## src/rtl/fetch_npc_unit.sv

```systemverilog
// fetch_npc_unit: instruction-fetch and next-PC stage feeding the control decoder.
// Holds the architectural PC, fetches one instruction word over a req/ack
// handshake, issues it to the decoder, then advances the PC from the
// decoder's Jump/Branch outputs, the ALU Zero flag and the instruction immediates.
//
// Ports:
//   clk, rstn                 clock (rising edge), async active-low reset
//   Jump[1:0], Branch[1:0]    decoder control (0 none, 1 imm26 jump / beq, 2 reg jump / bne, 3 reserved)
//   Zero                      ALU zero flag for the issued instruction
//   RegTarget[31:0]           rs value for jr/jalr
//   stall                     datapath hold request while issuing
//   imem_req, imem_addr       instruction-memory request and address (= pc)
//   imem_ack, imem_rdata      instruction-memory data valid and word
//   instr, instr_valid        issued instruction and its valid
//   pc, pc_plus4              current PC and link value
//   retired                   retired-instruction counter (wraps)
//   misalign_err              sticky misaligned register-jump flag
module fetch_npc_unit #(
  parameter logic [31:0] RESET_PC = 32'h0000_3000
) (
  input  logic        clk,
  input  logic        rstn,
  input  logic [1:0]  Jump,
  input  logic [1:0]  Branch,
  input  logic        Zero,
  input  logic [31:0] RegTarget,
  input  logic        stall,
  output logic        imem_req,
  output logic [31:0] imem_addr,
  input  logic        imem_ack,
  input  logic [31:0] imem_rdata,
  output logic [31:0] instr,
  output logic        instr_valid,
  output logic [31:0] pc,
  output logic [31:0] pc_plus4,
  output logic [31:0] retired,
  output logic        misalign_err
);

  localparam int unsigned XLEN = 32;

  // Low bits forced to zero so pc stays word-aligned even with a bad override.
  localparam logic [XLEN-1:0] RESET_PC_W = {RESET_PC[XLEN-1:2], 2'b00};

  localparam logic [1:0] J_IMM  = 2'd1;
  localparam logic [1:0] J_REG  = 2'd2;
  localparam logic [1:0] J_NONE = 2'd0;
  localparam logic [1:0] B_EQ   = 2'd1;
  localparam logic [1:0] B_NE   = 2'd2;

  typedef enum logic [1:0] {
    IDLE  = 2'd0,
    FETCH = 2'd1,
    ISSUE = 2'd2
  } state_t;

  state_t          state;
  logic [XLEN-1:0] npc;
  logic [XLEN-1:0] br_off;

  assign imem_addr = pc;
  assign pc_plus4  = pc + 32'd4;

  // Next-PC select; jumps win over branches, reserved encodings fall through to pc+4.
  always_comb begin
    br_off = {{14{instr[15]}}, instr[15:0], 2'b00};
    npc    = pc_plus4;
    if (Jump == J_IMM) begin
      npc = {pc_plus4[31:28], instr[25:0], 2'b00};
    end else if (Jump == J_REG) begin
      npc = {RegTarget[31:2], 2'b00};
    end else if (Jump == J_NONE &&
                 ((Branch == B_EQ && Zero) || (Branch == B_NE && !Zero))) begin
      npc = pc_plus4 + br_off;
    end
  end

  // Fetch/issue sequencer with registered handshake and issue outputs.
  always_ff @(posedge clk or negedge rstn) begin
    if (!rstn) begin
      state        <= IDLE;
      pc           <= RESET_PC_W;
      instr        <= '0;
      instr_valid  <= 1'b0;
      imem_req     <= 1'b0;
      retired      <= '0;
      misalign_err <= 1'b0;
    end else begin
      case (state)
        IDLE: begin
          state    <= FETCH;
          imem_req <= 1'b1;
        end
        FETCH: begin
          if (imem_ack) begin
            instr       <= imem_rdata;
            state       <= ISSUE;
            imem_req    <= 1'b0;
            instr_valid <= 1'b1;
          end
        end
        ISSUE: begin
          // Control inputs only matter on the edge that retires the instruction.
          if (!stall) begin
            pc          <= npc;
            retired     <= retired + 32'd1;
            state       <= FETCH;
            instr_valid <= 1'b0;
            imem_req    <= 1'b1;
            if (Jump == J_REG && RegTarget[1:0] != 2'b00) begin
              misalign_err <= 1'b1;
            end
          end
        end
        default: begin
          state       <= IDLE;
          instr_valid <= 1'b0;
          imem_req    <= 1'b0;
        end
      endcase
    end
  end

endmodule

```

## config.mk

```make
export PLATFORM = ihp-sg13g2
export DESIGN_NAME = fetch_npc_unit
export DESIGN_NICKNAME = d
export VERILOG_FILES = /design/src/rtl/fetch_npc_unit.sv
export SDC_FILE = /design/constraint.sdc
export NUM_CORES = 1
export LEC_CHECK = 0
export BUFFER_PORTS_ARGS = -buffer_cell sg13g2_buf_2
export CAP_MARGIN = 10
export CORE_MARGIN = 20
export CORE_UTILIZATION = 40
export DETAILED_ROUTE_END_ITERATION = 10
export HOLD_SLACK_MARGIN = 0.03
export PLACE_DENSITY = 0.69
export SLEW_MARGIN = 10
export SYNTH_ARGS = -nofsm -noshare
export SYNTH_HDL_FRONTEND = slang
export SYNTH_SLANG_ARGS = --single-unit
```

## constraint.sdc

```tcl
create_clock -name clk -period 5.75 [get_ports clk]
set_input_delay 0.2875 -clock clk [delete_from_list [all_inputs] [get_ports clk]]
set_output_delay 0.2875 -clock clk [all_outputs]
set_load 0.02 [all_outputs]
```

After elaboration in Yosys (flattened, before gate mapping)
Cells that the tools add are included.

storage, ports and cells
  input port bits = 73
  bits in registers = 101
  word-level logic and storage cells = 46
  output and inout port bits = 163

cells by class
  add/sub/neg operators = 3
  bitwise logic cells = 2
  reduce and logical (&&, ||, !) cells = 14
  eq/ne operators = 8
  muxes and demuxes = 12

operators by type and width
  operator                 number
  $mux W32                 3
  $add A32 B1 Y32 const B  1
  $add A32 B3 Y32 const B  1
  $add A32 B32 Y32         1
  $eq A2 B1 Y1 const B     3
  $eq A2 B2 Y1 const B     3
  $pmux W1 S3              2
  $pmux W2 S3              1
  $reduce_and A2 Y1        3
  $reduce_and A3 Y1        2
  $logic_and A1 B1 Y1      4
  $logic_not A2 Y1         2
  $mux W1                  4
  $mux W2                  2
  $ne A2 B2 Y1 const B     2
  $not A1 Y1               2
  $reduce_bool A2 Y1       1
  $logic_not A1 Y1         1
  $logic_or A1 B1 Y1       1

Depth between registers and ports, before layout
Gate-level depths: netlist of the first run.

  depth after elaboration = 7
  depth in mapped cells = 18

Least setup slack after synthesis of the first run
OpenSTA, ideal clock, no wires.

  path type = reg-to-reg
  start = reg pc[4] (netlist: imem_addr[4])
  end = reg pc[29] (netlist: imem_addr[29])
  clock period less this slack = 2.532 ns
  data required time = 5.612 ns
  cell stages (with the launch flop) = 17
  slack = 3.218 ns
  arrival time = 2.394 ns
  setup time = 0.138 ns
  path through = dfrbpq_1 -> buf_16 -> nand4_1 -> buf_4 -> nor4_2 -> buf_2 -> nand4_1 -> buf_2 -> nor2_1 -> xor2_1 -> or3_1 -> buf_1 -> nor3_1 -> nand3_1 -> or4_1 -> and4_1 -> a221oi_1

between the ends
  word-level cells in the longest chain between the ends = 5

ends and longest elaborated chain
  element                 RTL line  text
  from (decl)             34        output logic [31:0] pc,
  from (signal assigned)  105       pc <= npc;
  $add A32 B3 Y32         62        assign pc_plus4 = pc + 32'd4;
  net pc_plus4[22]        35        output logic [31:0] pc_plus4,
  $add A32 B32 Y32        74        npc = pc_plus4 + br_off;
  $mux W32                72        end else if (Jump == J_NONE &&
  $mux W32                70        end else if (Jump == J_REG) begin
  $mux W32                68        if (Jump == J_IMM) begin

The timed path passes the listed nets, and every way through them passes these cells.
A chain may end at the register's enable or synchronous reset.

Worst setup path in the final report of the first run
  start = reg pc[5] (netlist: imem_addr[5])
  end = reg pc[29] (netlist: imem_addr[29])

between the ends
  word-level cells in the longest chain between the ends = 5

ends and longest elaborated chain
  element              RTL line
  $add A32 B3 Y32 (*)  62
  $add A32 B32 Y32     74
  $mux W32             72
  $mux W32             70
  $mux W32 (*)         68

Mark *: on every way between the ends. The rest lies on a longest branch, timed or not.

==> reports/qor.txt, run 1 <==
GRT Total Usage = 0.0926
post-route worst hold slack = 0.176 ns
number of max-fanout violations in the final report = 1
Detail Route Antenna Nets = 0
total CTS buffers = 17
most common library cell in the layout ignoring fill and taps = buf_2
Maximum Capacitance Violations = 0
top fanout value on the critical path = 8
Metal3 track demand over resource in global routing = 0.150
number of antenna violations at the first check in global routing = 0
total of hold buffers inserted after clock tree synthesis = 0
time the final worst path needs with I/O delays and setup = 3.33 ns
standard-cell rows = 49
area growth from synthesis to layout = 17.0%
total clock sinks = 98
fin crit share = 0.579
worst vdd rail ir drop = 0.00268 V
switching fraction of total power = 0.382
synthesized netlist cell count = 990
Critical Path RT = 5.91 ns
violations in the final reports = max-fanout violations
hold crit path type = in -> reg
area of combinational cells with multiple inputs = 7870 um^2
post-synthesis sequential area ratio = 0.339
I/O Buffers = 229
clock latency on the worst-skew pair = 0.30 ns
number of tap instances = 0
Slew headroom = 0.796
sequential cell area = 4800 um^2
number of global-route vias before repair = 7619
global-route congestion overflow total = 0
flip-flop and latch count after synthesis = 98
placer's final routability congestion estimate = 0.569
wire length of the first global-routing pass = 55000 um
cell leakage power = 1220 nW
power density cells = 234 nW/um^2
fraction of power consumed by combinational cells = 0.465
total setup buffers inserted after CTS = 0
Clock Pin Slew Worst Setup and Hold Paths = 0.03 ns
GR Metal2 Demand/Resource = 0.228
fill cell count = 2123
distinct cell type count after synthesis = 39
crit path DAT = 3.49 ns
area of the mapped netlist = 14200 um^2
share of total power in the clock network = 0.170
Initial Utilization = 0.407
Metal4 Usage GRT = 0.000509
floorplan die area = 52100 um^2
length of the first detailed-routing pass in iterations = 4
setup TNS = 0 ns
maximum buffer depth of the clock tree = 2
Placed Instance Area = 15800 um^2
most used flip-flop cell after synthesis = dfrbpq_1
post-layout utilization of the core = 0.477
category of the worst setup path launch point = register
share of final-layout standard cells stronger than drive strength 1 = 0.216
clock tree from TritonCTS = built
Final setup viols = 0
final routed DRC violation total = 0
per-cell via count in the routed design = 6.25
sw power = 1.48 mW
initial detailed-routing violation count = 436
WL per Instance = 30.3 um
net total in the final layout = 1281
result of the run = finished with violations
total detailed-routing wirelength = 37000 um
Post-Layout Inst Area = 16600 um^2
library cell used as clock root buffer = buf_8
mean instance size in the synthesized netlist = 14.3 um^2
share of total power in sequential cells = 0.365
number of warnings reported in the yosys synthesis log = 1
critical setup path kind = reg -> reg
detailed-placement wirelength estimate = 30300 um
max-slew violation count = 0
unrepaired setup endpoints after global routing = no
Int Pwr = 2.40 mW
kind of end point of the critical path = register
horizontal die dimension = 228 um
ports placed on the boundary = 236
core outline area = 34800 um^2
global routing's busiest layer = Metal2
number of hold-slack violations in the final timing report = 0
overall power consumption = 3.88 mW
measured slew at the worst slew-check pin = 0.512 ns
Clock Skew = 0.00544 ns
Max Fclk = 300 MHz
via count = 7624
deepest level of the CTS H-tree = 4
antenna cells = 0
Die Height = 228 um
commonest cells after routing, fill and taps aside = buf_2, dfrbpq_1, buf_1
maximum number of pins on one net before global-route repair = 17
number of gates resized after cts = 0
-- cell type report --
type / count / share of cell area
Inverter: 52 / 0.0173
Clock buffer: 17 / 0.0452
Tie cell: 6 / 0.00263
Sequential cell: 98 / 0.290
Multi-Input combinational cell: 711 / 0.475
Clock inverter: 14 / 0.00460
Timing Repair Buffer: 322 / 0.166
-- cells by family (layout without fill, tap and decap cells) --
group | count (synthesis) | count (layout) | synth area share
xor gates and xnor gates | 83 | 83 | 0.0851
other | 1 | 6 | 0.000512
and+or+nand+nor | 377 | 377 | 0.247
buffers and inverters | 180 | 405 | 0.105
DFF | 98 | 98 | 0.339
muxes | 67 | 67 | 0.0933
AOI/OAI and AO/OA | 184 | 184 | 0.130
-- routing by layer --
metal | vias to the layer above | routed length (um)
Metal5 | - | 0
Metal4 | 0 | 1090
Metal3 | 199 | 17000
Metal2 | 3532 | 18900
Metal1 | 3893 | -
-- flip-flops by register name, indices dropped and copies added, names as in the netlist --
name and cells:
imem_addr 30, instr_valid 1, state 2, retired 32, misalign_err 1, instr 32
-- stage by stage --
step                setup WS [ns]  instances
floorplan                    3.22        995
global placement             2.68       1189
detailed placement           2.56       1189
CTS                          2.52       1220
global route                 2.15       1220
finish                       2.42       1220
-- path summary, 6_finish.rpt --
| check | end | slack (ns) | depth (start not counted) | startpoint |
|---|---|---|---|---|
| max in group asynchronous | instr[29] | 4.33 | 6 | rstn |
| setup reg to reg | imem_addr[29] | 2.42 | 13 | imem_addr[5] |
| min in group asynchronous | retired[2] | 0.21 | 1 | rstn |
| setup / recovery | imem_addr[29] | 2.42 | 13 | imem_addr[5] |
| hold reg to reg | retired[31] | 0.28 | 1 | retired[31] |
| hold / removal | instr[12] | 0.18 | 2 | imem_rdata[12] |
-- power by group through the flow --
| stage | Clock, mW | Combinational (mW) | Sequential (mW) |
|---|---|---|---|
| final | 0.658 | 1.80 | 1.42 |
| after global routing | 0.696 | 1.96 | 1.44 |
| after CTS | 0.672 | 1.80 | 1.42 |
| after detailed placement | 0 | 1.80 | 1.42 |
| after global placement | 0 | 1.78 | 1.42 |
| after floorplan | 0 | 1.28 | 1.44 |
-- worst max-delay path, cell delays in order, from the launching register on --
cell	delay, ns
dfrbpq_1	0.27
nand4_1	0.31
buf_1	0.21
nor2_1	0.19
a221oi_1	0.22
a221oi_1	0.20
a221oi_1	0.11
a221oi_1	0.44
nor3_1	0.20
o21ai_1	0.42
nand3_1	0.22
or4_1	0.21
and4_1	0.10
a221oi_1	0.08
-- synthesized netlist by cell type (7+ instances only) --
cell type   n  area share
nor2_1     72       0.037
o21ai_1    80       0.051
a21o_1     10      0.0090
buf_2      14      0.0090
and2_1     33       0.021
nand2_1    79       0.040
mux2_1     59       0.076
inv_1      50       0.019
xnor2_1    55       0.056
nor3_1     22       0.014
buf_1      92       0.047
and4_1      8      0.0082
a22oi_1    19       0.015
buf_4      15       0.015
nand2b_1   20       0.013
dfrbpq_1   98        0.34
or2_1       7      0.0045
nor4_1     12      0.0092
a221oi_1   20       0.020
nor2b_1     9      0.0058
xor2_1     28       0.029
nand3_1    41       0.026
and3_1     16       0.014
nand3b_1   11      0.0099
nand4_1    24       0.018
a21oi_1    55       0.035
Note: power is estimated with default switching activity, not from simulation.
==> run 2: changes to the inputs <==
==> constraint.sdc (replaced) <==
create_clock -name clk -period 3.5 [get_ports clk]
set_input_delay 0.175 -clock clk [delete_from_list [all_inputs] [get_ports clk]]
set_output_delay 0.175 -clock clk [all_outputs]
set_load 0.02 [all_outputs]
==> run 2 against run 1 <==
The flow still finishes with violations (max-fanout violations). Non-clock buffer count rose by 15. Clock-buffer cell count did not move. Worst setup slack lost 1.8 ns. Combinational power is 67% higher. Clock power increased by 63%. Register-to-register slack got worse by 1.8 ns. Core utilization grew 0.57 points. Critical path type unchanged. Highest routed layer unchanged.
==> reports/qor.txt, run 2 (synthesis gave the netlist of run 1 again) <==
core outline area = 34800 um^2
maximum buffer depth of the clock tree = 2
area growth from synthesis to layout = 18.5%
wire length of the first global-routing pass = 54600 um
WL per Instance = 30.3 um
commonest cells after routing, fill and taps aside = buf_2, dfrbpq_1, buf_1
violations in the final reports = max-fanout violations
overall power consumption = 6.38 mW
post-route worst hold slack = 0.0682 ns
result of the run = finished with violations
setup slack at placement = 0.630 ns
horizontal die dimension = 228 um
number of hold-slack violations in the final timing report = 0
deepest level of the CTS H-tree = 4
number of global-route vias before repair = 7652
Initial Utilization = 0.407
timing endpoint of the critical path = imem_addr[29]
kind of end point of the critical path = register
worst vdd rail ir drop = 0.00564 V
Maximum Capacitance Violations = 0
clock latency on the worst-skew pair = 0.31 ns
standard-cell rows = 49
cell repeated most along the worst path = nand4_1
total CTS buffers = 17
detailed-placement wirelength estimate = 30700 um
number of tap instances = 0
DP Cell Count = 1194
area of combinational cells with multiple inputs = 7870 um^2
crit path from = imem_addr[5]
library cell used as clock root buffer = buf_8
cell leakage power = 1210 nW
fill cell count = 2128
hold crit path type = in -> reg
I/O Buffers = 229
top fanout value on the critical path = 8
total detailed-routing wirelength = 37400 um
global-route congestion overflow total = 0
total of hold buffers inserted after clock tree synthesis = 0
Slew headroom = 0.808
CP max stage cell = xor2_1
Placed Instance Area = 15800 um^2
placer's final routability congestion estimate = 0.572
share of final-layout standard cells stronger than drive strength 1 = 0.213
endpoint of the worst register-to-register path = imem_addr[29]
Max Fclk = 343 MHz
Clock Pin Slew Worst Setup and Hold Paths = 0.03 ns
post-layout utilization of the core = 0.483
max-slew violation count = 0
fin crit share = 0.833
time the final worst path needs with I/O delays and setup = 2.92 ns
crit path DAT = 3.07 ns
maximum number of pins on one net before global-route repair = 17
sequential cell area = 4800 um^2
global routing's busiest layer = Metal2
Post-Layout Inst Area = 16800 um^2
Critical Path RT = 3.65 ns
worst reg2reg path startpoint = imem_addr[5]
number of max-fanout violations in the final report = 1
R2R setup slack = 0.58 ns
critical setup path kind = reg -> reg
net total in the final layout = 1296
number of standard cells in the layout, taps in and fillers out = 1235
WL Metal3 = 17400 um
GR Metal2 Demand/Resource = 0.222
Metal3 track demand over resource in global routing = 0.154
Clock Skew = 0.0178 ns
category of the worst setup path launch point = register
path depth of the worst reg2reg path = 12
final routed DRC violation total = 0
floorplan die area = 52100 um^2
length of the first detailed-routing pass in iterations = 5
number of antenna violations at the first check in global routing = 0
min setup slack post-route = 0.584 ns
number of gates resized after cts = 0
unrepaired setup endpoints after global routing = no
total clock sinks = 98
Metal4 Usage GRT = 0.000933
total setup buffers inserted after CTS = 0
cell breakdown of the critical path = nand4_1, buf_1, nor4_2, nand4_1, xor2_1, inv_1, or3_1, nor3_1, nand3_1, or4_1, and4_1, a221oi_1
ports placed on the boundary = 236
per-cell via count in the routed design = 6.19
Metal4 Wirelength = 1190 um
Die Height = 228 um
antenna cells = 0
Detail Route Antenna Nets = 0
clock tree from TritonCTS = built
highest cell delay on the worst timing path = 0.37 ns
measured slew at the worst slew-check pin = 0.481 ns
most common library cell in the layout ignoring fill and taps = buf_2
GRT Total Usage = 0.0926
Final setup viols = 0
power density cells = 380 nW/um^2
initial detailed-routing violation count = 423
setup TNS = 0 ns
via count = 7642
Routed Metal2 length = 18800 um
## run 2: cell types whose count changed in the layout (fill, tap and decap cells not counted)
cell / change
dlygate4sd3_1: +10
buf_1: +5
## run 2: worst min path at each step
stage / slack, ns / cells after the start / start / to
final: 0.07 / 2 / imem_rdata[21] / instr[21]
after global routing: 0.03 / 2 / imem_rdata[26] / instr[26]
after CTS: 0.04 / 2 / imem_rdata[3] / instr[3]
after detailed placement: 0.27 / 1 / retired[31] / retired[31]
after global placement: 0.27 / 1 / retired[31] / retired[31]
after floorplan: 0.27 / 0 / rstn / imem_addr[10]
## run 2: final cells by class
type	count	area share
multi-input combinational	711	0.469
sequential	98	0.286
timing repair buffer	337	0.176
clock buffer	17	0.0447
inverter	52	0.0171
clock inverter	14	0.00454
tie	6	0.00260
## run 2: routing by layer
metal | part of all wire | vias up
Metal1 | - | 3923
Metal2 | 0.50 | 3510
Metal3 | 0.46 | 209
Metal4 | 0.032 | 0
Metal5 | 0 | -
## run 2: power breakdown
| part | internal, mW | total, mW | switching (mW) |
|---|---|---|---|
| registers | 2.01 | 2.32 | 0.306 |
| clock network | 0.697 | 1.07 | 0.371 |
| logic | 1.24 | 3.00 | 1.76 |
## run 2: critical path, delay by kind of cell (launching register included)
kind,cells,cell delay (ns)
flops,1,0.26
buf+inv,2,0.41
simple gates,8,1.64
compound gates,1,0.07
xor+xnor,1,0.37
==> run 3: changes to the inputs <==
--- a/config.mk
+++ b/config.mk
@@ -5,13 +5,14 @@
 export SDC_FILE = /design/constraint.sdc
 export NUM_CORES = 1
 export LEC_CHECK = 0
+export ABC_AREA = 1
 export BUFFER_PORTS_ARGS = -buffer_cell sg13g2_buf_2
 export CAP_MARGIN = 10
 export CORE_MARGIN = 20
 export CORE_UTILIZATION = 40
 export DETAILED_ROUTE_END_ITERATION = 10
 export HOLD_SLACK_MARGIN = 0.03
-export PLACE_DENSITY = 0.69
+export PLACE_DENSITY = 0.71
 export SLEW_MARGIN = 10
 export SYNTH_ARGS = -nofsm -noshare
 export SYNTH_HDL_FRONTEND = slang
==> constraint.sdc (replaced) <==
create_clock -name clk -period 2.9 [get_ports clk]
set_input_delay 0.145 -clock clk [delete_from_list [all_inputs] [get_ports clk]]
set_output_delay 0.145 -clock clk [all_outputs]
set_load 0.02 [all_outputs]
==> run 3 against run 2 <==
The run ends with max-fanout violations, negative setup slack unresolved. First-iteration DRC count is 29% lower. Die area fell by 16%. Worst hold slack worse by 0.0041 ns. Flip-flop and latch count stayed put. Total power rose by 26%. Critical path type unchanged. Critical endpoint is now retired[13]. Largest cell class unchanged.
==> reports/qor.txt, run 3 <==
Detail Route Antenna Nets = 0
most area-hungry cell type in the Yosys netlist = dfrbpq_1
area of the mapped netlist = 11500 um^2
fin crit share = 1.08
worst vdd rail ir drop = 0.0101 V
library cell used as clock root buffer = buf_8
Buf/Inv on CP = 26
maximum number of pins on one net before global-route repair = 17
fill cell count = 1522
Die Height = 210 um
most common library cell in the layout ignoring fill and taps = buf_2
maximum buffer depth of the clock tree = 2
number of antenna violations at the first check in global routing = 0
detailed-placement wirelength estimate = 24600 um
standard-cell rows = 44
synthesized-area fraction occupied by ao, oa, aoi and oai cells = 0.140
core outline area = 28100 um^2
Final setup viols = 11
most frequent cells after synthesis = inv_1, dfrbpq_1, nand2_1
mux contribution to synthesized area = 0.0253
area share of the largest cell type after synthesis = 0.418
mean instance size in the synthesized netlist = 14.3 um^2
global-route congestion overflow total = 0
post-synthesis sequential area ratio = 0.418
via count = 6709
area growth from synthesis to layout = 39.8%
flip-flop and latch count after synthesis = 98
category of the worst setup path launch point = register
Clock Pin Slew Worst Setup and Hold Paths = 0.03 ns
violations in the final reports = max-fanout violations, negative setup slack
I/O Buffers = 229
number of global-route vias before repair = 6689
result of the run = finished with violations
total CTS buffers = 17
most used flip-flop cell after synthesis = dfrbpq_1
commonest cells after routing, fill and taps aside = buf_2, buf_1, inv_1
initial detailed-routing violation count = 299
clock latency on the worst-skew pair = 0.30 ns
Maximum Capacitance Violations = 0
unrepaired setup endpoints after global routing = yes
Placed Instance Area = 13900 um^2
cell leakage power = 868 nW
wire length of the first global-routing pass = 46500 um
Initial Utilization = 0.409
final routed DRC violation total = 0
placer's final routability congestion estimate = 0.604
length of the first detailed-routing pass in iterations = 5
number of max-fanout violations in the final report = 1
top fanout value on the critical path = 3
deepest level of the CTS H-tree = 4
net total in the final layout = 1300
antenna cells = 0
WL per Instance = 25.9 um
ports placed on the boundary = 236
xor/xnor cell area share of the yosys netlist = 0.105
Slew headroom = 0.890
simple-gate portion of the synthesized area = 0.202
total detailed-routing wirelength = 32100 um
floorplan die area = 43900 um^2
cell repeated most along the worst path = buf_1
share of final-layout standard cells stronger than drive strength 1 = 0.285
min setup slack post-route = -0.231 ns
Post-Layout Inst Area = 16100 um^2
max-slew violation count = 0
measured slew at the worst slew-check pin = 0.277 ns
critical setup path kind = reg -> reg
distinct cell type count after synthesis = 34
Clock Skew = 0.00321 ns
number of warnings reported in the yosys synthesis log = 1
time the final worst path needs with I/O delays and setup = 3.13 ns
number of hold-slack violations in the final timing report = 0
hold crit path type = in -> reg
setup TNS = -1.10 ns
largest cells by area after synthesis = dfrbpq_1, xnor2_1, a21oi_1
number of tap instances = 0
CP max stage cell = dfrbpq_2
total clock sinks = 98
kind of end point of the critical path = register
clock tree from TritonCTS = built
combinational family with the most area after synthesis = simple AND/OR/NAND/NOR gates
highest cell delay on the worst timing path = 0.19 ns
GRT Total Usage = 0.0922
per-cell via count in the routed design = 5.41
most repeated cell in the gate-level netlist after synthesis = inv_1
Critical Path RT = 3.07 ns
horizontal die dimension = 210 um
power density cells = 501 nW/um^2
Max Fclk = 319 MHz
synthesized netlist cell count = 804
kind of cell with the highest combined delay on the critical path = buffers and inverters
crit path DAT = 3.31 ns
==> run 3: per-stage QoR <==
| step | hold WS [ns] | setup slack [ns] | power (mW) | utilization | instances |
|---|---|---|---|---|---|
| global placement | 0.272 | -0.0262 | 6.33 | 0.493 | 1092 |
| floorplan | 0.228 | -0.332 | 5.11 | - | 809 |
| CTS | 0.0330 | -0.112 | 7.85 | 0.554 | 1194 |
| finish | 0.0641 | -0.231 | 8.05 | 0.572 | 1240 |
| global route | 0.0477 | -0.434 | 8.56 | 0.572 | 1240 |
| detailed placement | 0.272 | -0.136 | 6.38 | 0.493 | 1092 |
==> run 3: worst min-delay path, stage by stage <==
cell and delay [ns]:
buf_2 0.06, nor2_2 0.03, inv_2 0.03, a22oi_1 0.05
==> run 3: what timing repair did <==
| item | 4_1_cts | 5_1_grt |
|---|---|---|
| hold buffers | 32 | 1 |
| setup endpoints to repair | 10 | 24 |
| setup buffers | 40 | 61 |
| pin swaps | 21 | 57 |
| gates resized for setup | 17 | 38 |
| hold endpoints to repair | 32 | 1 |
==> run 3: kinds of logic (layout without fill, tap and decap cells) <==
group | after synthesis | after routing
and+or+nand+nor | 269 | 269
buffers and inverters | 177 | 608
AOI/OAI and AO/OA | 160 | 160
DFF | 98 | 98
xor gates and xnor gates | 83 | 83
muxes | 16 | 16
other | 1 | 6
==> run 3: where the power goes <==
| group | internal [mW] | switching (mW) |
|---|---|---|
| sequential | 2.41 | 0.278 |
| combinational | 1.73 | 2.35 |
| clock | 0.844 | 0.437 |
| total | 4.99 | 3.06 |
==> run 3: final cells by class <==
class,instances,area [um^2],area share
clock buffer,18,757,0.0471
multi-input combinational,528,5540,0.345
tie,6,43.5,0.00271
sequential,98,4810,0.299
inverter,110,619,0.0385
timing repair buffer,466,4220,0.263
clock inverter,14,76.2,0.00474
==> run 3: worst paths after layout <==
path                            cells after the start            end  slack (ns)   startpoint
max in group asynchronous                           4  imem_addr[10]        1.98         rstn
min in group asynchronous                           1    retired[21]        0.10         rstn
worst max register to register                     38    retired[13]       -0.23     state[0]
worst max-delay path                               38    retired[13]       -0.23     state[0]
worst min-delay path                                4       state[0]        0.06        stall
worst min register to register                      1    retired[31]        0.27  retired[31]
==> run 3: routing by layer <==
metal,GRT usage,vias to the layer above,wire length [um]
Metal5,0,-,25
Metal4,0.00442,4,1110
Metal3,0.147,157,13900
Metal2,0.227,3045,17100
Metal1,-,3503,-
